===== config.mk =====
export PLATFORM = asap7
export DESIGN_NAME = serial_subtractor
export DESIGN_NICKNAME = d
export VERILOG_FILES = /design/src/rtl/serial_subtractor_pkg.sv /design/src/rtl/serial_subtractor_cell.sv /design/src/rtl/serial_subtractor.sv
export SDC_FILE = /design/constraint.sdc
export NUM_CORES = 1
export LEC_CHECK = 0
export BUFFER_PORTS_ARGS = -buffer_cell BUFx2_ASAP7_75t_R
export CAP_MARGIN = 20
export CORE_ASPECT_RATIO = 1.25
export CORE_MARGIN = 1
export CORE_UTILIZATION = 35
export CORNER = TC
export CTS_CLUSTER_SIZE = 24
export DETAILED_ROUTE_END_ITERATION = 6
export HOLD_SLACK_MARGIN = 5.0
export PLACE_DENSITY = 0.68
export SKIP_CTS_REPAIR_TIMING = 1
export SLEW_MARGIN = 10
export SYNTH_ARGS = -nofsm -noshare
export SYNTH_HDL_FRONTEND = slang
export SYNTH_SLANG_ARGS = --single-unit

===== constraint.sdc =====
# times in ps, capacitances in fF
create_clock -name clk -period 430 [get_ports clk]
set_input_delay 0 -clock clk [delete_from_list [all_inputs] [get_ports clk]]
set_output_delay 0 -clock clk [all_outputs]
set_load 1 [all_outputs]

===== src/rtl/serial_subtractor_pkg.sv =====
// Shared definitions for the bit-serial subtractor: state encoding and
// counter sizing helper.
package serial_sub_pkg;

  localparam logic [1:0] IDLE_ENC  = 2'd0;
  localparam logic [1:0] SHIFT_ENC = 2'd1;
  localparam logic [1:0] DONE_ENC  = 2'd2;

  typedef enum logic [1:0] {
    IDLE  = IDLE_ENC,
    SHIFT = SHIFT_ENC,
    DONE  = DONE_ENC
  } state_t;

  // Bits needed to count 0..n-1; never less than one bit.
  function automatic int clog2(input int n);
    int r;
    r = 0;
    while ((1 << r) < n) r++;
    return (r < 1) ? 1 : r;
  endfunction

endpackage


===== src/rtl/serial_subtractor_cell.sv =====
// One-bit full subtractor: d = ai - bi - bin, bout = borrow out.
// Purely combinational.
module full_subtractor_cell (
  input  logic ai,
  input  logic bi,
  input  logic bin,
  output logic d,
  output logic bout
);

  assign d    = ai ^ bi ^ bin;
  assign bout = (~ai & bi) | (~(ai ^ bi) & bin);

endmodule


===== src/rtl/serial_subtractor.sv =====
// Bit-serial a - b, LSB first: WIDTH cycles in SHIFT, then a one-cycle done pulse.
// Start is ignored while busy; accepted in IDLE or DONE. Optional signed overflow via SERIAL_SUB_OVERFLOW_EN.
module serial_subtractor
  import serial_sub_pkg::*;
#(
  parameter int WIDTH = 8
) (
  input  logic             clk,
  input  logic             rst,
  input  logic             start,
  input  logic [WIDTH-1:0] a,
  input  logic [WIDTH-1:0] b,
  output logic             busy,
  output logic             done,
  output logic [WIDTH-1:0] diff,
`ifdef SERIAL_SUB_OVERFLOW_EN
  output logic             borrow_out,
  output logic             overflow
`else
  output logic             borrow_out
`endif
);

  localparam int CW = clog2(WIDTH);

  state_t           state, state_nxt;
  // sa holds the minuend and fills from the top with result bits as it drains.
  logic [WIDTH-1:0] sa;
  logic [WIDTH-1:0] sb;
  logic             br;
  logic [CW-1:0]    cnt;
  logic             d_bit;
  logic             bout_bit;
  logic             last;
  logic             load;

`ifdef SERIAL_SUB_OVERFLOW_EN
  logic a_msb;
  logic b_msb;
`endif

  full_subtractor_cell u_cell (
    .ai   (sa[0]),
    .bi   (sb[0]),
    .bin  (br),
    .d    (d_bit),
    .bout (bout_bit)
  );

  assign last = (cnt == CW'(WIDTH - 1));
  assign load = start && ((state == IDLE) || (state == DONE));

  always_comb begin
    state_nxt = state;
    case (state)
      IDLE:    if (start) state_nxt = SHIFT;
      SHIFT:   if (last)  state_nxt = DONE;
      DONE:    state_nxt = start ? SHIFT : IDLE;
      default: state_nxt = IDLE;
    endcase
  end

  always_ff @(posedge clk or posedge rst) begin
    if (rst) begin
      state <= IDLE;
      busy  <= 1'b0;
      done  <= 1'b0;
    end else begin
      state <= state_nxt;
      busy  <= (state_nxt == SHIFT);
      done  <= (state_nxt == DONE);
    end
  end

  always_ff @(posedge clk or posedge rst) begin
    if (rst) begin
      sa         <= '0;
      sb         <= '0;
      br         <= 1'b0;
      cnt        <= '0;
      diff       <= '0;
      borrow_out <= 1'b0;
    end else if (load) begin
      sa  <= a;
      sb  <= b;
      br  <= 1'b0;
      cnt <= '0;
    end else if (state == SHIFT) begin
      sa  <= {d_bit, sa[WIDTH-1:1]};
      sb  <= {1'b0, sb[WIDTH-1:1]};
      br  <= bout_bit;
      cnt <= cnt + 1'b1;
      if (last) begin
        diff       <= {d_bit, sa[WIDTH-1:1]};
        borrow_out <= bout_bit;
      end
    end
  end

`ifdef SERIAL_SUB_OVERFLOW_EN
  // d_bit on the final edge is the result sign bit.
  always_ff @(posedge clk or posedge rst) begin
    if (rst) begin
      a_msb    <= 1'b0;
      b_msb    <= 1'b0;
      overflow <= 1'b0;
    end else if (load) begin
      a_msb <= a[WIDTH-1];
      b_msb <= b[WIDTH-1];
    end else if ((state == SHIFT) && last) begin
      overflow <= (a_msb != b_msb) && (d_bit != a_msb);
    end
  end
`endif

endmodule


===== asap7_excerpts/config.mk =====
# From asap7/config.mk (excerpt)
# A value set with ?= is a default, which the design's own settings replace.
export DONT_USE_CELLS          = *x1p*_ASAP7* *xp*_ASAP7*
export DONT_USE_CELLS          += SDF* ICG*
export MIN_ROUTING_LAYER       ?= M2
export MIN_CLK_ROUTING_LAYER   ?= M4
export MAX_ROUTING_LAYER       ?= M7

===== asap7_excerpts/tech.lef =====
# From asap7/lef/asap7_tech_1x_201209.lef (excerpt)
LAYER M2
  TYPE ROUTING ;
  DIRECTION HORIZONTAL ;
  WIDTH 0.018 ;
  PITCH 0.045 0.036 ;
END M2
LAYER M3
  TYPE ROUTING ;
  DIRECTION VERTICAL ;
  PITCH 0.036 ;
  WIDTH 0.018 ;
END M3
LAYER M4
  TYPE ROUTING ;
  DIRECTION HORIZONTAL ;
  PITCH 0.048 ;
  WIDTH 0.024 ;
END M4
LAYER M5
  TYPE ROUTING ;
  DIRECTION VERTICAL ;
  PITCH 0.048 ;
  WIDTH 0.024 ;
END M5
LAYER M6
  TYPE ROUTING ;
  DIRECTION HORIZONTAL ;
  PITCH 0.064 ;
  WIDTH 0.032 ;
END M6
LAYER M7
  TYPE ROUTING ;
  DIRECTION VERTICAL ;
  PITCH 0.064 ;
  WIDTH 0.032 ;
  TYPE ROUTING ;
  DIRECTION VERTICAL ;
END M7
# From asap7/lef/asap7sc7p5t_28_R_1x_220121a.lef (excerpt)
SITE asap7sc7p5t
  CLASS CORE ;
  SIZE 0.054 BY 0.270 ;
END asap7sc7p5t

===== asap7_excerpts/setRC.tcl =====
# From asap7/setRC.tcl (excerpt)
# Resistance in kohm and capacitance in fF, per um of wire. Final timing uses extracted values instead.
set_layer_rc -layer M2 -resistance 4.62311E-02 -capacitance 1.84542E-01
set_layer_rc -layer M3 -resistance 3.63251E-02 -capacitance 1.53955E-01
set_layer_rc -layer M4 -resistance 2.03083E-02 -capacitance 1.89434E-01
set_layer_rc -layer M5 -resistance 1.93005E-02 -capacitance 1.71593E-01
set_layer_rc -layer M6 -resistance 1.18619E-02 -capacitance 1.76146E-01
set_layer_rc -layer M7 -resistance 1.25311E-02 -capacitance 1.47030E-01
set_wire_rc -signal -resistance 3.23151E-02 -capacitance 1.73323E-01
set_wire_rc -clock -resistance 5.13971E-02 -capacitance 1.44549E-01

===== asap7_excerpts/cells.lib =====
/* An excerpt, not the whole library; the values are those that the flow read. It holds, for a
   selection of cell families, the type with the most instances after synthesis (run 1). It also
   covers part of the worst setup path after layout (run 1). Delay tables are given for some arcs of
   that path, cut to the rows and columns near its slews and loads. Where several tables fit an
   arc's edges, the slowest sets its delay; tables that set no delay on this path are left out.
   Further tables are examples, with their first few index points only. All files have the units and
   conditions of the first. Other cells, attributes and tables are omitted. */
/* asap7/lib/NLDM/asap7sc7p5t_AO_RVT_TT_nldm_211120.lib.gz */
library (asap7sc7p5t_AO_RVT_TT_nldm_211120) {
  delay_model : table_lookup;
  capacitive_load_unit (1,ff);
  leakage_power_unit : "1pW";
  time_unit : "1ps";
  voltage_unit : "1V";
  input_threshold_pct_fall : 50;
  input_threshold_pct_rise : 50;
  nom_temperature : 25;
  nom_voltage : 0.7;
  output_threshold_pct_fall : 50;
  output_threshold_pct_rise : 50;
  slew_lower_threshold_pct_fall : 10;
  slew_lower_threshold_pct_rise : 10;
  slew_upper_threshold_pct_fall : 90;
  slew_upper_threshold_pct_rise : 90;
  operating_conditions (PVT_0P7V_25C) {
    process : 1;
    temperature : 25;
    voltage : 0.7;
  }
  lu_table_template (delay_template_7x7_x1) {
    variable_1 : input_net_transition;
    variable_2 : total_output_net_capacitance;
  }
  cell (AO32x1_ASAP7_75t_R) {
    area : 0.11664;
    pin (Y) {
      direction : output;
      function : "(A1 * A2 * A3) + (B1 * B2)";
      timing () {
        related_pin : "B1";
        timing_sense : positive_unate;
        timing_type : combinational;
        when : "(A1 * A2 * !A3 * B2)";
        cell_rise (delay_template_7x7_x1) {
          index_1 ("40, 80");
          index_2 ("0.72, 1.44");
          values ( \
            "33.0769, 37.0781", \
            "40.7469, 44.8893" \
          );
        }
      }
    }
    pin (A1) {
      direction : input;
      capacitance : 0.502399;
      rise_capacitance : 0.498511;
      fall_capacitance : 0.502399;
    }
    pin (A2) {
      direction : input;
      capacitance : 0.416872;
      rise_capacitance : 0.416872;
      fall_capacitance : 0.413182;
    }
    pin (A3) {
      direction : input;
      capacitance : 0.465327;
      rise_capacitance : 0.465327;
      fall_capacitance : 0.461051;
    }
    pin (B1) {
      direction : input;
      capacitance : 0.443051;
      rise_capacitance : 0.443051;
      fall_capacitance : 0.443037;
    }
    pin (B2) {
      direction : input;
      capacitance : 0.401133;
      rise_capacitance : 0.401133;
      fall_capacitance : 0.395474;
    }
  }
  cell (AOI21x1_ASAP7_75t_R) {
    area : 0.11664;
    leakage_power () {
      value : 126.959;
    }
    pin (Y) {
      direction : output;
      function : "(!A1 * !B) + (!A2 * !B)";
    }
    pin (A1) {
      direction : input;
      capacitance : 1.11252;
      rise_capacitance : 1.09883;
      fall_capacitance : 1.11252;
    }
    pin (A2) {
      direction : input;
      capacitance : 0.963289;
      rise_capacitance : 0.963289;
      fall_capacitance : 0.962465;
    }
    pin (B) {
      direction : input;
      capacitance : 1.13437;
      rise_capacitance : 1.13437;
      fall_capacitance : 1.1324;
    }
  }
}
/* asap7/lib/NLDM/asap7sc7p5t_INVBUF_RVT_TT_nldm_220122.lib.gz */
library (asap7sc7p5t_INVBUF_RVT_TT_nldm_211120) {
  lu_table_template (delay_template_7x7_x1) {
    variable_1 : input_net_transition;
    variable_2 : total_output_net_capacitance;
  }
  power_lut_template (power_template_7x7_x1) {
    variable_1 : input_transition_time;
    variable_2 : total_output_net_capacitance;
  }
  cell (BUFx2_ASAP7_75t_R) {
    area : 0.0729;
    pin (Y) {
      direction : output;
      function : "A";
      timing () {
        related_pin : "A";
        timing_sense : positive_unate;
        timing_type : combinational;
        cell_rise (delay_template_7x7_x1) {
          index_1 ("10, 20");
          index_2 ("1.44, 2.88");
          values ( \
            "18.9382, 22.2233", \
            "22.2077, 25.515" \
          );
        }
      }
    }
    pin (A) {
      direction : input;
      capacitance : 0.534279;
      rise_capacitance : 0.534279;
      fall_capacitance : 0.53423;
    }
  }
  cell (INVx1_ASAP7_75t_R) {
    area : 0.04374;
    leakage_power () {
      value : 51.1588;
    }
    pin (Y) {
      direction : output;
      function : "!A";
      internal_power () {
        related_pin : "A";
        rise_power (power_template_7x7_x1) {
          index_1 ("5, 10, 20");
          index_2 ("0.72, 1.44");
          values ( \
            "0.121576, 0.124757", \
            "0.116237, 0.119238", \
            "0.114365, 0.116262" \
          );
        }
      }
    }
    pin (A) {
      direction : input;
      capacitance : 0.619928;
      rise_capacitance : 0.619928;
      fall_capacitance : 0.619647;
    }
  }
}
/* asap7/lib/NLDM/asap7sc7p5t_OA_RVT_TT_nldm_211120.lib.gz */
library (asap7sc7p5t_OA_RVT_TT_nldm_211120) {
  lu_table_template (delay_template_7x7_x1) {
    variable_1 : input_net_transition;
    variable_2 : total_output_net_capacitance;
  }
  cell (OA21x2_ASAP7_75t_R) {
    area : 0.10206;
    pin (Y) {
      direction : output;
      function : "(A1 * B) + (A2 * B)";
      timing () {
        related_pin : "B";
        timing_sense : positive_unate;
        timing_type : combinational;
        when : "(A1 * !A2)";
        cell_rise (delay_template_7x7_x1) {
          index_1 ("40, 80");
          index_2 ("5.76, 11.52, 23.04, 46.08");
          values ( \
            "39.4472, 51.2875, 74.2873, 119.955", \
            "45.718, 57.6294, 80.7269, 126.425" \
          );
        }
      }
    }
    pin (A1) {
      direction : input;
      capacitance : 0.554684;
      rise_capacitance : 0.547145;
      fall_capacitance : 0.554684;
    }
    pin (A2) {
      direction : input;
      capacitance : 0.584891;
      rise_capacitance : 0.583924;
      fall_capacitance : 0.584891;
    }
    pin (B) {
      direction : input;
      capacitance : 0.572654;
      rise_capacitance : 0.572654;
      fall_capacitance : 0.565111;
    }
  }
}
/* asap7/lib/NLDM/asap7sc7p5t_SEQ_RVT_TT_nldm_220123.lib */
library (asap7sc7p5t_SEQ_RVT_TT_nldm_220123) {
  lu_table_template (delay_template_7x7) {
    variable_1 : input_net_transition;
    variable_2 : total_output_net_capacitance;
  }
  power_lut_template (passive_power_template_7x1) {
    variable_1 : input_transition_time;
  }
  cell (DFFASRHQNx1_ASAP7_75t_R) {
    area : 0.37908;
    leakage_power () {
      value : 288.555;
    }
    pin (QN) {
      direction : output;
      function : "IQN";
      timing () {
        related_pin : "CLK";
        timing_sense : non_unate;
        timing_type : rising_edge;
        cell_fall (delay_template_7x7) {
          index_1 ("20, 40");
          index_2 ("11.52, 23.04");
          values ( \
            "107.359, 146.133", \
            "113.046, 151.79" \
          );
        }
      }
    }
    pin (CLK) {
      direction : input;
      capacitance : 0.462899;
      rise_capacitance : 0.462899;
      fall_capacitance : 0.461096;
      internal_power () {
        when : "(!D * !RESETN * !SETN * !QN)";
        rise_power (passive_power_template_7x1) {
          index_1 ("5, 10");
          values ( \
            "0.267014, 0.264108" \
          );
        }
      }
    }
    pin (D) {
      direction : input;
      capacitance : 0.561679;
      rise_capacitance : 0.561679;
      fall_capacitance : 0.558755;
    }
    pin (RESETN) {
      direction : input;
      capacitance : 0.73979;
      rise_capacitance : 0.73979;
      fall_capacitance : 0.737324;
    }
    pin (SETN) {
      direction : input;
      capacitance : 1.07945;
      rise_capacitance : 1.07724;
      fall_capacitance : 1.07945;
    }
    ff (IQN,IQNN) {
      clear : "!SETN";
      clocked_on : "CLK";
      next_state : "!D";
      preset : "!RESETN";
    }
  }
}
/* asap7/lib/NLDM/asap7sc7p5t_SIMPLE_RVT_TT_nldm_211120.lib.gz */
library (asap7sc7p5t_SIMPLE_RVT_TT_nldm_211120) {
  lu_table_template (delay_template_7x7_x1) {
    variable_1 : input_net_transition;
    variable_2 : total_output_net_capacitance;
  }
  cell (AND3x1_ASAP7_75t_R) {
    area : 0.08748;
    leakage_power () {
      value : 100.76;
    }
    pin (Y) {
      direction : output;
      function : "(A * B * C)";
    }
    pin (A) {
      direction : input;
      capacitance : 0.589755;
      rise_capacitance : 0.589102;
      fall_capacitance : 0.589755;
    }
    pin (B) {
      direction : input;
      capacitance : 0.553015;
      rise_capacitance : 0.553015;
      fall_capacitance : 0.541101;
    }
    pin (C) {
      direction : input;
      capacitance : 0.55229;
      rise_capacitance : 0.55229;
      fall_capacitance : 0.539277;
    }
  }
  cell (NAND2x1_ASAP7_75t_R) {
    area : 0.08748;
    pin (Y) {
      direction : output;
      function : "(!A) + (!B)";
      timing () {
        related_pin : "A";
        timing_sense : negative_unate;
        timing_type : combinational;
        cell_rise (delay_template_7x7_x1) {
          index_1 ("80, 160");
          index_2 ("1.44, 2.88");
          values ( \
            "34.8475, 43.9521", \
            "48.1528, 60.5689" \
          );
        }
      }
    }
    pin (A) {
      direction : input;
      capacitance : 0.990183;
      rise_capacitance : 0.990183;
      fall_capacitance : 0.953971;
    }
    pin (B) {
      direction : input;
      capacitance : 0.990331;
      rise_capacitance : 0.988843;
      fall_capacitance : 0.990331;
    }
  }
}

# Yosys cells after proc, flatten, opt, wreduce, memory -nomap -nowiden
# Index checks and enable logic that the tools add are counted.
[word_totals] regBits=33 inputBits=19 output_inout_bits=11 wordCells=40
[op_classes] n_addsub=1 eq_ne=5 muxes=12 bitwise_logic=8 reduce_logical=5
[ops] operator="2-to-1 mux 8 bit" n=4
[ops] operator="2-to-1 mux 3 bit" n=2
[ops] operator="case mux 2 bit (3 select lines)" n=1
[ops] operator="equality test 2 x 1 -> 1 bit, second input constant" n=2
[ops] operator="equality test 2 bit, second input constant" n=2
[ops] operator="2-to-1 mux 2 bit" n=2
[ops] operator="adder 3 x 1 -> 3 bit, second input constant" n=1
[ops] operator="equality test 3 bit, second input constant" n=1
[ops] operator="2-to-1 mux 1 bit" n=3
[ops] operator="inverter 1 bit" n=3
[ops] operator="AND reduction 3 bit" n=1
[ops] operator="bitwise AND 1 bit" n=2
[ops] operator="zero test 2 bit" n=1
[ops] operator="nonzero test 2 bit" n=1
[ops] operator="bitwise XOR 1 bit" n=2
[ops] operator="logical AND 1 bit" n=1
[ops] operator="logical OR 1 bit" n=1
[ops] operator="OR 1 bit" n=1

# Logic depth before layout (Yosys ltp)
# Gate-level depths: netlist (run 1).
[depth] depth_word=6 mapped_depth=5 mapped_depth_nobuf=5

# By module
# A second synthesis (run 1) with hierarchy kept.
[unflattened] cells_unflattened=144 area_unflattened_um2=22.337
[by_module_without_submodules] mod="serial_subtractor" n_inst=1 cells_each=141 area_per_inst_um2=21.987 seq_area_each_um2=11.751
[by_module_without_submodules] mod="full_subtractor_cell" n_inst=1 cells_each=3 area_per_inst_um2=0.350 seq_area_each_um2=0.000

# Worst setup path before layout (run 1)
# No wires, ideal clock.
[synth_timing] path_type="register to register" from="register, netlist name busy" to="register borrow_out" setup_ps=23.5 arrival_time_ps=190.0 required_time_ps=406.5 slack_ps=216.4 stages_incl_launch_ff=5 path_buffers=2 synth_period_minus_slack_ps=213.6 path_cell_list="DFFASRHQNx1 -> BUFx6f -> OR5x1 -> BUFx6f -> AOI21x1"
[synth_lines] element="end signal: assignment" line="serial_subtractor.sv:95" rtl="borrow_out <= bout_bit;"
[synth_lines] element="end: declaration" line="serial_subtractor.sv:20" rtl="output logic borrow_out"

# Use of the excerpt's cells after synthesis (run 1)
[synth_cell_usage] lib_cell="INVx1" n=34 total_area_um2=1.487
[synth_cell_usage] lib_cell="DFFASRHQNx1" n=31 total_area_um2=11.751
[synth_cell_usage] lib_cell="AND3x1" n=16 total_area_um2=1.400
[synth_cell_usage] lib_cell="AOI21x1" n=9 total_area_um2=1.050
[synth_cell_usage] lib_cell="BUFx2" n=5 total_area_um2=0.364
[synth_cell_usage] lib_cell="AO32x1" n=2 total_area_um2=0.233
[synth_cell_usage] lib_cell="OA21x2" n=1 total_area_um2=0.102
[synth_cell_usage] lib_cell="NAND2x1" n=1 total_area_um2=0.087
[synth_cell_usage] lib_cell="other types (17)" n=42 total_area_um2=5.672
[synth_cell_usage] lib_cell="total" n=141 total_area_um2=22.147

# Cell delays on the worst setup path of the routed design (run 1)
# Loads are pin plus wire capacitance. Wire resistance can move a delay away from a plain table lookup.
[layout_path_start] path_type="register to register" launch_clk_at_ps=49.9
[layout_arcs] lib_cell="DFFASRHQNx1" arc="CLK to QN" edge_in_out="rise to fall" wire_delay_in_ps=0.0 input_slew_ps=27.4 load_cap_fF=15.99 arc_delay_ps=122.9 out_arrival_ps=172.8
[layout_arcs] lib_cell="NAND2x1" arc="A to Y" edge_in_out="fall to rise" wire_delay_in_ps=2.4 input_slew_ps=129.1 load_cap_fF=2.48 arc_delay_ps=51.0 out_arrival_ps=226.2
[layout_arcs] lib_cell="OA21x2" arc="B to Y" edge_in_out="rise to rise" wire_delay_in_ps=0.2 input_slew_ps=54.6 load_cap_fF=12.00 arc_delay_ps=53.8 out_arrival_ps=280.2
[layout_arcs] lib_cell="AO32x1" arc="B1 to Y" edge_in_out="rise to rise" wire_delay_in_ps=1.3 input_slew_ps=61.4 load_cap_fF=0.66 arc_delay_ps=36.8 out_arrival_ps=318.3
[layout_arcs] lib_cell="BUFx2" arc="A to Y" edge_in_out="rise to rise" wire_delay_in_ps=0.1 input_slew_ps=15.5 load_cap_fF=0.84 arc_delay_ps=19.3 out_arrival_ps=337.6
[layout_path_end] arrival_time_ps=337.8 required_time_ps=464.3 slack_ps=126.5

==> results of run 1 <==
-- final cells by class --
cell class | instances | area [sq um] | area share [%]
clock buffers | 7 | 0.744 | 2.50
well taps | 64 | 1.87 | 6.27
inverters | 35 | 1.55 | 5.19
flip-flops and latches | 31 | 11.8 | 39.5
tie cells | 31 | 1.36 | 4.55
repair buffers | 65 | 4.75 | 16.0
multi-input cells | 64 | 7.77 | 26.1
-- routing by layer --
metal | wire length (um) | vias to the layer above | part of all wire (%) | GRT usage [%]
M1 | - | 635 | - | -
M2 | 145 | 886 | 37 | 10.6
M3 | 195 | 94 | 49 | 9.14
M4 | 40 | 17 | 10 | 2.85
M5 | 15 | 0 | 3.8 | 1.75
M6 | 0 | 0 | 0 | 0
M7 | 0 | - | 0 | 0
-- cell usage after synthesis, types with 2 or more instances --
master                   number
INVx1_ASAP7_75t_R            34
DFFASRHQNx1_ASAP7_75t_R      31
AND3x1_ASAP7_75t_R           16
AND4x1_ASAP7_75t_R            9
AOI21x1_ASAP7_75t_R           9
AO221x2_ASAP7_75t_R           8
AO221x1_ASAP7_75t_R           6
BUFx2_ASAP7_75t_R             5
BUFx6f_ASAP7_75t_R            4
AO32x1_ASAP7_75t_R            2
AOI221x1_ASAP7_75t_R          2
NOR2x1_ASAP7_75t_R            2
-- cell usage in the layout (no fill, tap or decap), drive strengths merged --
master and instances:
BUF 72, INV 35, DFFASRHQN 31, TIEHI 31, AND3 16, AO221 14, AND4 9, AOI21 9
NOR2 2, AOI221 2, AO32 2, OR5 1, NOR3 1, NAND2 1, OA21 1, AO21 1
AND2 1, OA31 1, AO31 1, AO22 1, FA 1
-- registers in the layout, indices dropped and copies added (netlist names) --
name	count
diff	8
sa	8
sb	8
cnt	3
borrow_out	1
br	1
busy	1
done	1
-- report_power, final --
| group | internal [uW] | leakage [uW] | switching, uW |
|---|---|---|---|
| registers | 146 | 0.00541 | 37.6 |
| logic | 84.7 | 0.0109 | 81.9 |
| clock network | 29.2 | 0.000887 | 27.7 |
-- metrics by stage --
step | std cells | total power (uW) | utilization (%) | hold WS [ps]
3_3_place_gp | 255 | 345 | 43.3 | 27.9
2_1_floorplan | 171 | 325 | - | 7.85
3_5_place_dp | 255 | 348 | 43.3 | 27.9
6_report | 297 | 407 | 48.7 | 6.31
5_1_grt | 297 | 423 | 48.7 | 7.53
4_1_cts | 262 | 403 | 44.6 | -31.8
-- worst paths after layout --
kind | depth (start not counted) | from | endpoint | slack (ps)
max | 4 | busy | sb[7] | 126
max reg2reg | 4 | busy | sb[7] | 126
max in group asynchronous | 2 | rst | done | 377
min in group asynchronous | 2 | rst | borrow_out | 8
min reg2reg | 1 | diff[0] | diff[0] | 56
min | 3 | start | cnt[1] | 6
-- worst max-delay path: cells and delay by family (launching register included) --
| kind | cells | cell delay, ps |
|---|---|---|
| buf+inv | 1 | 19 |
| flops | 1 | 123 |
| simple gates | 1 | 51 |
| compound gates | 2 | 91 |
-- cell families (layout without fill, tap and decap cells) --
group | Yosys count | after routing | share of synthesized area, %
other | 1 | 31 | 0.197
buffers and inverters | 45 | 107 | 11.7
flip-flops | 31 | 31 | 53.1
adder cells (fa/ha/maj) | 1 | 1 | 0.922
AND/OR/NAND/NOR | 31 | 31 | 13.3
AO/OA/AOI/OAI | 32 | 32 | 20.9
==> tab_implementation.tex, run 1 <==
\begin{tabular}{lr}
\hline
Metric & Value \\
\hline
\multicolumn{2}{l}{\textbf{GRT}} \\
Via count of the first global-routing pass & 1313 \\
Overflow left after global routing & 0 \\
Largest net degree at the start of global routing & 32 \\
Global-route wire length before repair & 607 um \\
GRT Resource Usage Total & 4.92\% \\
\multicolumn{2}{l}{\textbf{Power}} \\
Pwr/cell area & 13700 nW/um\^{}2 \\
Peak supply drop & 2.51 mV \\
Static leakage & 0.0172 uW \\
\multicolumn{2}{l}{\textbf{Route}} \\
Starting DRT DRC Count & 59 \\
Average detailed-routed wire length per instance & 1.34 um \\
Detailed-route DRC error count & 0 \\
DR vias/cell & 5.49 \\
Total length of routed wires & 397 um \\
Vias post-DR & 1632 \\
DRT antenna net count & 0 \\
Number of detailed-route iterations in the first pass & 5 \\
\multicolumn{2}{l}{\textbf{Final layout}} \\
Fill cell count & 347 \\
Ratio of cells with drive above 1 in the final layout & 36.5\% \\
Post-route cell area & 29.8 sq um \\
Total Nets Final & 253 \\
Diodes inserted & 0 \\
Area growth, synth to finish & 34.5\% \\
\multicolumn{2}{l}{\textbf{Die}} \\
Chip height & 10.9 um \\
Core Box Area & 61.1 sq um \\
Initial standard-cell utilization of the core & 36.2\% \\
Area enclosed by the die boundary & 99.3 sq um \\
Io pins & 30 \\
Row Count & 32 \\
Width of the chip & 9.11 um \\
\multicolumn{2}{l}{\textbf{Placed design}} \\
Port bufs & 29 \\
Dpl hpwl & 274 um \\
GP Congestion & 0.536 \\
Placement Cell Area & 26.5 sq um \\
Worst setup timing slack at the placement stage & 143 ps \\
\multicolumn{2}{l}{\textbf{STA}} \\
Share of the clock period used by the worst path after layout & 70.6\% \\
Final Hold Fails & 0 \\
Final setup violation count & 0 \\
Maximum clock frequency & 3.29 GHz \\
Final count of pins violating max slew & 0 \\
Final TNS setup & 0 ps \\
Rel. slew slack & 19.7\% \\
Clock Skews & 3.73 ps \\
Final worst slack & 126 ps \\
Transition at the pin with the smallest max-transition slack & 257 ps \\
RSZ-0062 raised after global routing & false \\
Final worst path period need & 304 ps \\
\multicolumn{2}{l}{\textbf{Clocking}} \\
TritonCTS clock tree & done \\
Total CTS buffers & 5 \\
Buffer cell driving the clock tree root & BUFx2\_ASAP7\_75t\_R \\
Number of buffers on the longest clock path & 2 \\
Clock-pin slew on the worst setup and hold paths & 27 ps \\
Worst-Skew Late Latency & 50 ps \\
\# clock sinks & 31 \\
H-tree lvl count & 2 \\
\multicolumn{2}{l}{\textbf{Worst setup path}} \\
Crit-path cells & NAND2x1 -> OA21x2 -> AO32x1 -> BUFx2 \\
Capturing element type of the critical path & flip-flop \\
Top fanout value on the critical path & 22 \\
Crit-path slowest cell & DFFASRHQNx1\_ASAP7\_75t\_R \\
Worst EP arrival & 338 ps \\
Startpoint-to-endpoint class of the critical path & flip-flop to flip-flop \\
Data required, critical path & 464 ps \\
Kind of launch point of the worst setup path & flip-flop \\
Delay of the slowest cell on the worst path & 123 ps \\
\multicolumn{2}{l}{\textbf{Logic synthesis}} \\
Synthesized netlist cell count & 141 \\
Part of the Yosys area used for sequential elements & 53.1\% \\
Area fraction of the dominant cell type after synthesis & 53.1\% \\
Number of distinct library cells after synthesis & 25 \\
Cell type contributing the most total cell area after synthesis & DFFASRHQNx1\_ASAP7\_75t\_R \\
Synth top area cells & DFFASRHQNx1\_ASAP7\_75t\_R 53\%, INVx1\_ASAP7\_75t\_R 6.7\%, AND3x1\_ASAP7\_75t\_R 6.3\% \\
Number of synthesis warnings & 1 \\
Mean instance size in the synthesized netlist & 0.157 sq um \\
Most used DFF post-synth & DFFASRHQNx1\_ASAP7\_75t\_R \\
Post-synth design cell area & 22.1 sq um \\
Proportion of register bits with asynchronous set or reset after synthesis & 100\% \\
Total of flip-flops plus latches after synthesis & 31 \\
\multicolumn{2}{l}{\textbf{Run}} \\
Maximum Capacitance Violations & 0 \\
\multicolumn{2}{l}{\textbf{Status}} \\
Status & completed \\
\multicolumn{2}{l}{\textbf{Worst hold path}} \\
Path class of the lowest-slack min-delay path & primary input to flip-flop \\
\hline
\end{tabular}
(Power assumes the default switching activity.)
==> run 2, diff against run 1 <==
Clock period 430 ps to 280 ps, I/O delays scaled along.
==> tab_implementation.tex, run 2 (synthesis results as in run 1) <==
\begin{tabular}{lr}
\hline
Metric & Value \\
\hline
\multicolumn{2}{l}{\textbf{Clocking}} \\
Total CTS buffers & 5 \\
H-tree lvl count & 2 \\
Worst-Skew Late Latency & 51 ps \\
\# clock sinks & 31 \\
Buffer cell driving the clock tree root & BUFx2\_ASAP7\_75t\_R \\
Number of buffers on the longest clock path & 2 \\
TritonCTS clock tree & done \\
Clock-pin slew on the worst setup and hold paths & 29 ps \\
\multicolumn{2}{l}{\textbf{Worst setup path}} \\
Startpoint-to-endpoint class of the critical path & flip-flop to flip-flop \\
Capturing element type of the critical path & flip-flop \\
Data required, critical path & 318 ps \\
Delay of the slowest cell on the worst path & 89 ps \\
Top fanout value on the critical path & 18 \\
Crit-path cells & BUFx3 -> OA21x2 -> AO32x1 -> BUFx2 \\
Worst reg2reg path depth & 4 \\
Worst EP arrival & 293 ps \\
Kind of launch point of the worst setup path & flip-flop \\
Crit-path slowest cell & DFFASRHQNx1\_ASAP7\_75t\_R \\
\multicolumn{2}{l}{\textbf{Final layout}} \\
Ratio of cells with drive above 1 in the final layout & 38.1\% \\
Area growth, synth to finish & 37.4\% \\
Diodes inserted & 0 \\
Fill cell count & 346 \\
Largest registers in the final layout & diff (8), sa (8), sb (8) \\
Total Nets Final & 258 \\
Commonest non-fill, non-tap cells in the layout & 71 x BUFx2\_ASAP7\_75t\_R, 34 x INVx1\_ASAP7\_75t\_R, 31 x DFFASRHQNx1\_ASAP7\_75t\_R, 31 x TIEHIx1\_ASAP7\_75t\_R, 16 x AND3x1\_ASAP7\_75t\_R \\
Non-filler cells, final & 303 \\
Leading cell type in the layout, fill and taps excluded & BUFx2\_ASAP7\_75t\_R \\
\multicolumn{2}{l}{\textbf{GRT}} \\
Via count of the first global-routing pass & 1375 \\
Largest net degree at the start of global routing & 20 \\
GRT Resource Usage Total & 5.00\% \\
Overflow left after global routing & 0 \\
Global-route wire length before repair & 619 um \\
\multicolumn{2}{l}{\textbf{Run}} \\
Maximum Capacitance Violations & 0 \\
\multicolumn{2}{l}{\textbf{Power}} \\
Peak supply drop & 4.34 mV \\
Pwr/cell area & 21300 nW/um\^{}2 \\
Switching pwr & 227 uW \\
Power share of the combinational group & 41.7\% \\
Portion of total power attributed to the clock network & 16.6\% \\
Sw Share & 35.1\% \\
Reg power frac & 41.8\% \\
Int Pwr & 420 uW \\
Static leakage & 0.0181 uW \\
\multicolumn{2}{l}{\textbf{Route}} \\
Average detailed-routed wire length per instance & 1.28 um \\
Detailed-routing wirelength on M2 & 139 um \\
Starting DRT DRC Count & 35 \\
Routed wl M3 & 193 um \\
Number of detailed-route iterations in the first pass & 5 \\
Detailed-route DRC error count & 0 \\
Total length of routed wires & 389 um \\
DR vias/cell & 5.28 \\
M4 WL post-DR & 45 um \\
DRT antenna net count & 0 \\
Vias post-DR & 1601 \\
\multicolumn{2}{l}{\textbf{Die}} \\
Chip height & 10.9 um \\
Width of the chip & 9.11 um \\
Row Count & 32 \\
Io pins & 30 \\
Area enclosed by the die boundary & 99.3 sq um \\
Initial standard-cell utilization of the core & 36.2\% \\
Core Box Area & 61.1 sq um \\
\multicolumn{2}{l}{\textbf{Placed design}} \\
Dpl hpwl & 278 um \\
Total instance count after detailed placement & 258 \\
GP Congestion & 0.520 \\
Port bufs & 29 \\
\multicolumn{2}{l}{\textbf{STA}} \\
Final count of pins violating max slew & 0 \\
Transition at the pin with the smallest max-transition slack & 110 ps \\
Rel. slew slack & 65.5\% \\
Final worst path period need & 254 ps \\
Maximum clock frequency & 3.93 GHz \\
Final Hold Fails & 0 \\
Clock Skews & 3.94 ps \\
Final setup violation count & 0 \\
RSZ-0062 raised after global routing & false \\
Final TNS setup & 0 ps \\
Share of the clock period used by the worst path after layout & 90.9\% \\
\multicolumn{2}{l}{\textbf{Status}} \\
Status & completed \\
\multicolumn{2}{l}{\textbf{Worst hold path}} \\
Path class of the lowest-slack min-delay path & primary input to asynchronous set/reset pin \\
\hline
\end{tabular}
run 2: area by class of cell:
type	instances	area, sq um	area share [%]
flip-flops and latches	31	11.8	38.6
multi-input cells	64	7.77	25.5
repair buffers	70	5.16	17.0
inverters	35	1.55	5.08
well taps	64	1.87	6.13
tie cells	31	1.36	4.46
clock buffers	8	0.977	3.21
run 2: metal layers:
metal  share of wire, %  global-route usage [%]
M7                    0                       0
M4                   12                    3.28
M6                    0                       0
M2                   36                    10.9
M3                   50                    9.17
M5                  2.8                    1.46
run 2: power groups by stage:
stage / combinational, uW / sequential [uW] / clock [uW]
floorplan: 234 / 265 / 0
global placement: 259 / 274 / 0
detailed placement: 261 / 275 / 0
CTS: 262 / 271 / 109
global route: 287 / 275 / 114
finish: 270 / 270 / 107
run 2: path summary, 6_finish.rpt:
check | to | slack (ps) | startpoint
setup / recovery | sb[7] | 26 | busy
setup reg to reg | sb[7] | 26 | busy
hold reg to reg | diff[2] | 56 | diff[2]
min in group clk | cnt[1] | 5 | start
max in group asynchronous | done | 193 | rst
hold / removal | diff[7] | 2 | rst
run 2: through the flow:
stage                     power, uW  area (sq um)  hold slack, ps  setup slack (ps)  utilization, %
after CTS                       641          27.7           -31.9              37.1            45.4
after detailed placement        536          26.8            28.7              41.4            43.8
final                           647          30.4            2.10              25.6            49.8
after global placement          534          26.8            27.7              45.5            43.8
after floorplan                 499          23.5            7.85              66.4               -
after global routing            676          30.4            5.11              18.6            49.8
run 2: worst max-delay path, delay by kind of cell, from the launching register on:
| kind | cells | cell delay, ps |
|---|---|---|
| flip-flops | 1 | 89 |
| AO/OA/AOI/OAI | 2 | 88 |
| buffers and inverters | 2 | 62 |
==> run 3, diff against run 2 <==
--- a/config.mk
+++ b/config.mk
@@ -11,3 +11,3 @@
 export CORE_MARGIN = 1
-export CORE_UTILIZATION = 35
+export CORE_UTILIZATION = 50
 export CORNER = TC
@@ -16,3 +16,4 @@
 export HOLD_SLACK_MARGIN = 5.0
-export PLACE_DENSITY = 0.68
+export MAX_ROUTING_LAYER = M5
+export PLACE_DENSITY = 0.86
 export SKIP_CTS_REPAIR_TIMING = 1
--- a/constraint.sdc
+++ b/constraint.sdc
@@ -4,2 +4,2 @@
 set_output_delay 0 -clock clk [all_outputs]
-set_load 1 [all_outputs]
+set_load 2 [all_outputs]
==> tab_implementation.tex, run 3 (synthesis results as in run 1) <==
\begin{tabular}{lr}
\hline
Metric & Value \\
\hline
\multicolumn{2}{l}{\textbf{STA}} \\
Rel. slew slack & 65.7\% \\
Final setup violation count & 0 \\
Final TNS setup & 0 ps \\
Share of the clock period used by the worst path after layout & 94.1\% \\
Final worst path period need & 263 ps \\
Clock Skews & 5.08 ps \\
Maximum clock frequency & 3.80 GHz \\
RSZ-0062 raised after global routing & false \\
Final Hold Fails & 0 \\
Transition at the pin with the smallest max-transition slack & 110 ps \\
Final count of pins violating max slew & 0 \\
\multicolumn{2}{l}{\textbf{Route}} \\
Number of detailed-route iterations in the first pass & 4 \\
M4 WL post-DR & 48 um \\
Routed wl M3 & 227 um \\
DRT antenna net count & 0 \\
Detailed-routing wirelength on M2 & 134 um \\
Starting DRT DRC Count & 38 \\
Highest metal used & M5 \\
Average detailed-routed wire length per instance & 1.44 um \\
Vias post-DR & 1664 \\
DR vias/cell & 5.68 \\
Detailed-route DRC error count & 0 \\
Total length of routed wires & 422 um \\
\multicolumn{2}{l}{\textbf{Final layout}} \\
Total Nets Final & 258 \\
Area used by multi-input combinational logic & 7.77 sq um \\
Largest registers in the final layout & diff (8), sa (8), sb (8) \\
Ratio of cells with drive above 1 in the final layout & 38.1\% \\
Commonest non-fill, non-tap cells in the layout & 71 x BUFx2\_ASAP7\_75t\_R, 34 x INVx1\_ASAP7\_75t\_R, 31 x DFFASRHQNx1\_ASAP7\_75t\_R, 31 x TIEHIx1\_ASAP7\_75t\_R, 16 x AND3x1\_ASAP7\_75t\_R \\
Fill cell count & 209 \\
Diodes inserted & 0 \\
Area taken by flip-flops and latches & 11.8 sq um \\
Leading cell type in the layout, fill and taps excluded & BUFx2\_ASAP7\_75t\_R \\
Area growth, synth to finish & 35.4\% \\
Post-route cell area & 30.0 sq um \\
\multicolumn{2}{l}{\textbf{Clocking}} \\
Worst-Skew Late Latency & 52 ps \\
Clock-pin slew on the worst setup and hold paths & 30 ps \\
H-tree lvl count & 2 \\
Buffer cell driving the clock tree root & BUFx2\_ASAP7\_75t\_R \\
\# clock sinks & 31 \\
TritonCTS clock tree & done \\
Total CTS buffers & 5 \\
Number of buffers on the longest clock path & 2 \\
\multicolumn{2}{l}{\textbf{Worst setup path}} \\
Start point of the critical path & busy \\
Crit-path cells & NAND2x1 -> OA21x2 -> AO32x1 -> BUFx2 \\
Kind of launch point of the worst setup path & flip-flop \\
Capturing element type of the critical path & flip-flop \\
Crit-path slowest cell & DFFASRHQNx1\_ASAP7\_75t\_R \\
Delay of the slowest cell on the worst path & 98 ps \\
Worst EP arrival & 302 ps \\
Top fanout value on the critical path & 18 \\
Launch instance of the worst register-to-register path & busy \\
Data required, critical path & 319 ps \\
Startpoint-to-endpoint class of the critical path & flip-flop to flip-flop \\
\multicolumn{2}{l}{\textbf{Worst hold path}} \\
Path class of the lowest-slack min-delay path & primary input to flip-flop \\
Beginning of the worst hold path & start \\
\multicolumn{2}{l}{\textbf{Die}} \\
Io pins & 30 \\
Area enclosed by the die boundary & 75.1 sq um \\
Core Box Area & 42.9 sq um \\
Row Count & 27 \\
Width of the chip & 7.95 um \\
Chip height & 9.44 um \\
Initial standard-cell utilization of the core & 51.6\% \\
\multicolumn{2}{l}{\textbf{Placed design}} \\
Placement Cell Area & 26.5 sq um \\
Port bufs & 29 \\
Dpl hpwl & 281 um \\
GP Congestion & 0.507 \\
\multicolumn{2}{l}{\textbf{Power}} \\
Peak supply drop & 11.7 mV \\
Pwr/cell area & 21500 nW/um\^{}2 \\
Static leakage & 0.0178 uW \\
\multicolumn{2}{l}{\textbf{GRT}} \\
Via count of the first global-routing pass & 1387 \\
GRT Resource Usage Total & 8.76\% \\
Overflow left after global routing & 0 \\
Global-route wire length before repair & 622 um \\
Largest net degree at the start of global routing & 32 \\
\multicolumn{2}{l}{\textbf{Status}} \\
Status & completed \\
\multicolumn{2}{l}{\textbf{Run}} \\
Maximum Capacitance Violations & 0 \\
\hline
\end{tabular}
==> run 3: cell types whose count changed in the layout (fill, tap and decap cells not counted) <==
cell,previous run,this run
INVx3_ASAP7_75t_R,0,1
BUFx10_ASAP7_75t_R,3,1
BUFx8_ASAP7_75t_R,0,1
==> run 3: layer usage <==
| metal | vias up | GRT usage (%) |
|---|---|---|
| M2 | 899 | 14.7 |
| M7 | - | - |
| M1 | 646 | - |
| M4 | 16 | 3.46 |
| M5 | 0 | 2.33 |
| M3 | 103 | 12.8 |
| M6 | 0 | - |
==> run 3: final timing paths <==
kind / to / slack (ps) / cells after the start
max in group asynchronous: done / 239 / 5
min: cnt[1] / 8 / 3
min reg2reg: diff[4] / 56 / 1
max reg2reg: sb[7] / 17 / 4
min in group asynchronous: diff[1] / 11 / 5
max: sb[7] / 17 / 4
==> run 3: cell type report <==
type                    count  area share, %
flip-flops and latches     31           39.2
multi-input cells          64           25.9
repair buffers             70           17.2
well taps                  54           5.25
inverters                  35           5.16
tie cells                  31           4.52
clock buffers               7           2.48
clock inverters             1          0.243
==> run 3: worst max-delay path: cells and delay by family, from the launching register on <==
| family | cells | cell delay [ps] |
|---|---|---|
| AO/OA/AOI/OAI | 2 | 89 |
| buffers and inverters | 1 | 19 |
| flip-flops | 1 | 98 |
| AND/OR/NAND/NOR | 1 | 41 |
==> run 3: power by group <==
group,leakage [uW],internal [uW],switching (uW)
combinational,0.0114,134,146
sequential,0.00541,224,49.3
clock,0.000964,46.3,45.0
==> run 3: metrics by stage <==
step | hold slack, ps | setup slack, ps | std cells | total power, uW | utilization [%]
floorplan | 7.85 | 66.4 | 171 | 508 | -
global placement | 27.7 | 38.8 | 248 | 541 | 61.7
detailed placement | 27.8 | 33.3 | 248 | 548 | 61.7
CTS | -33.7 | 28.9 | 256 | 636 | 63.6
global route | 7.89 | 10.9 | 293 | 668 | 69.9
finish | 7.54 | 16.5 | 293 | 645 | 69.9
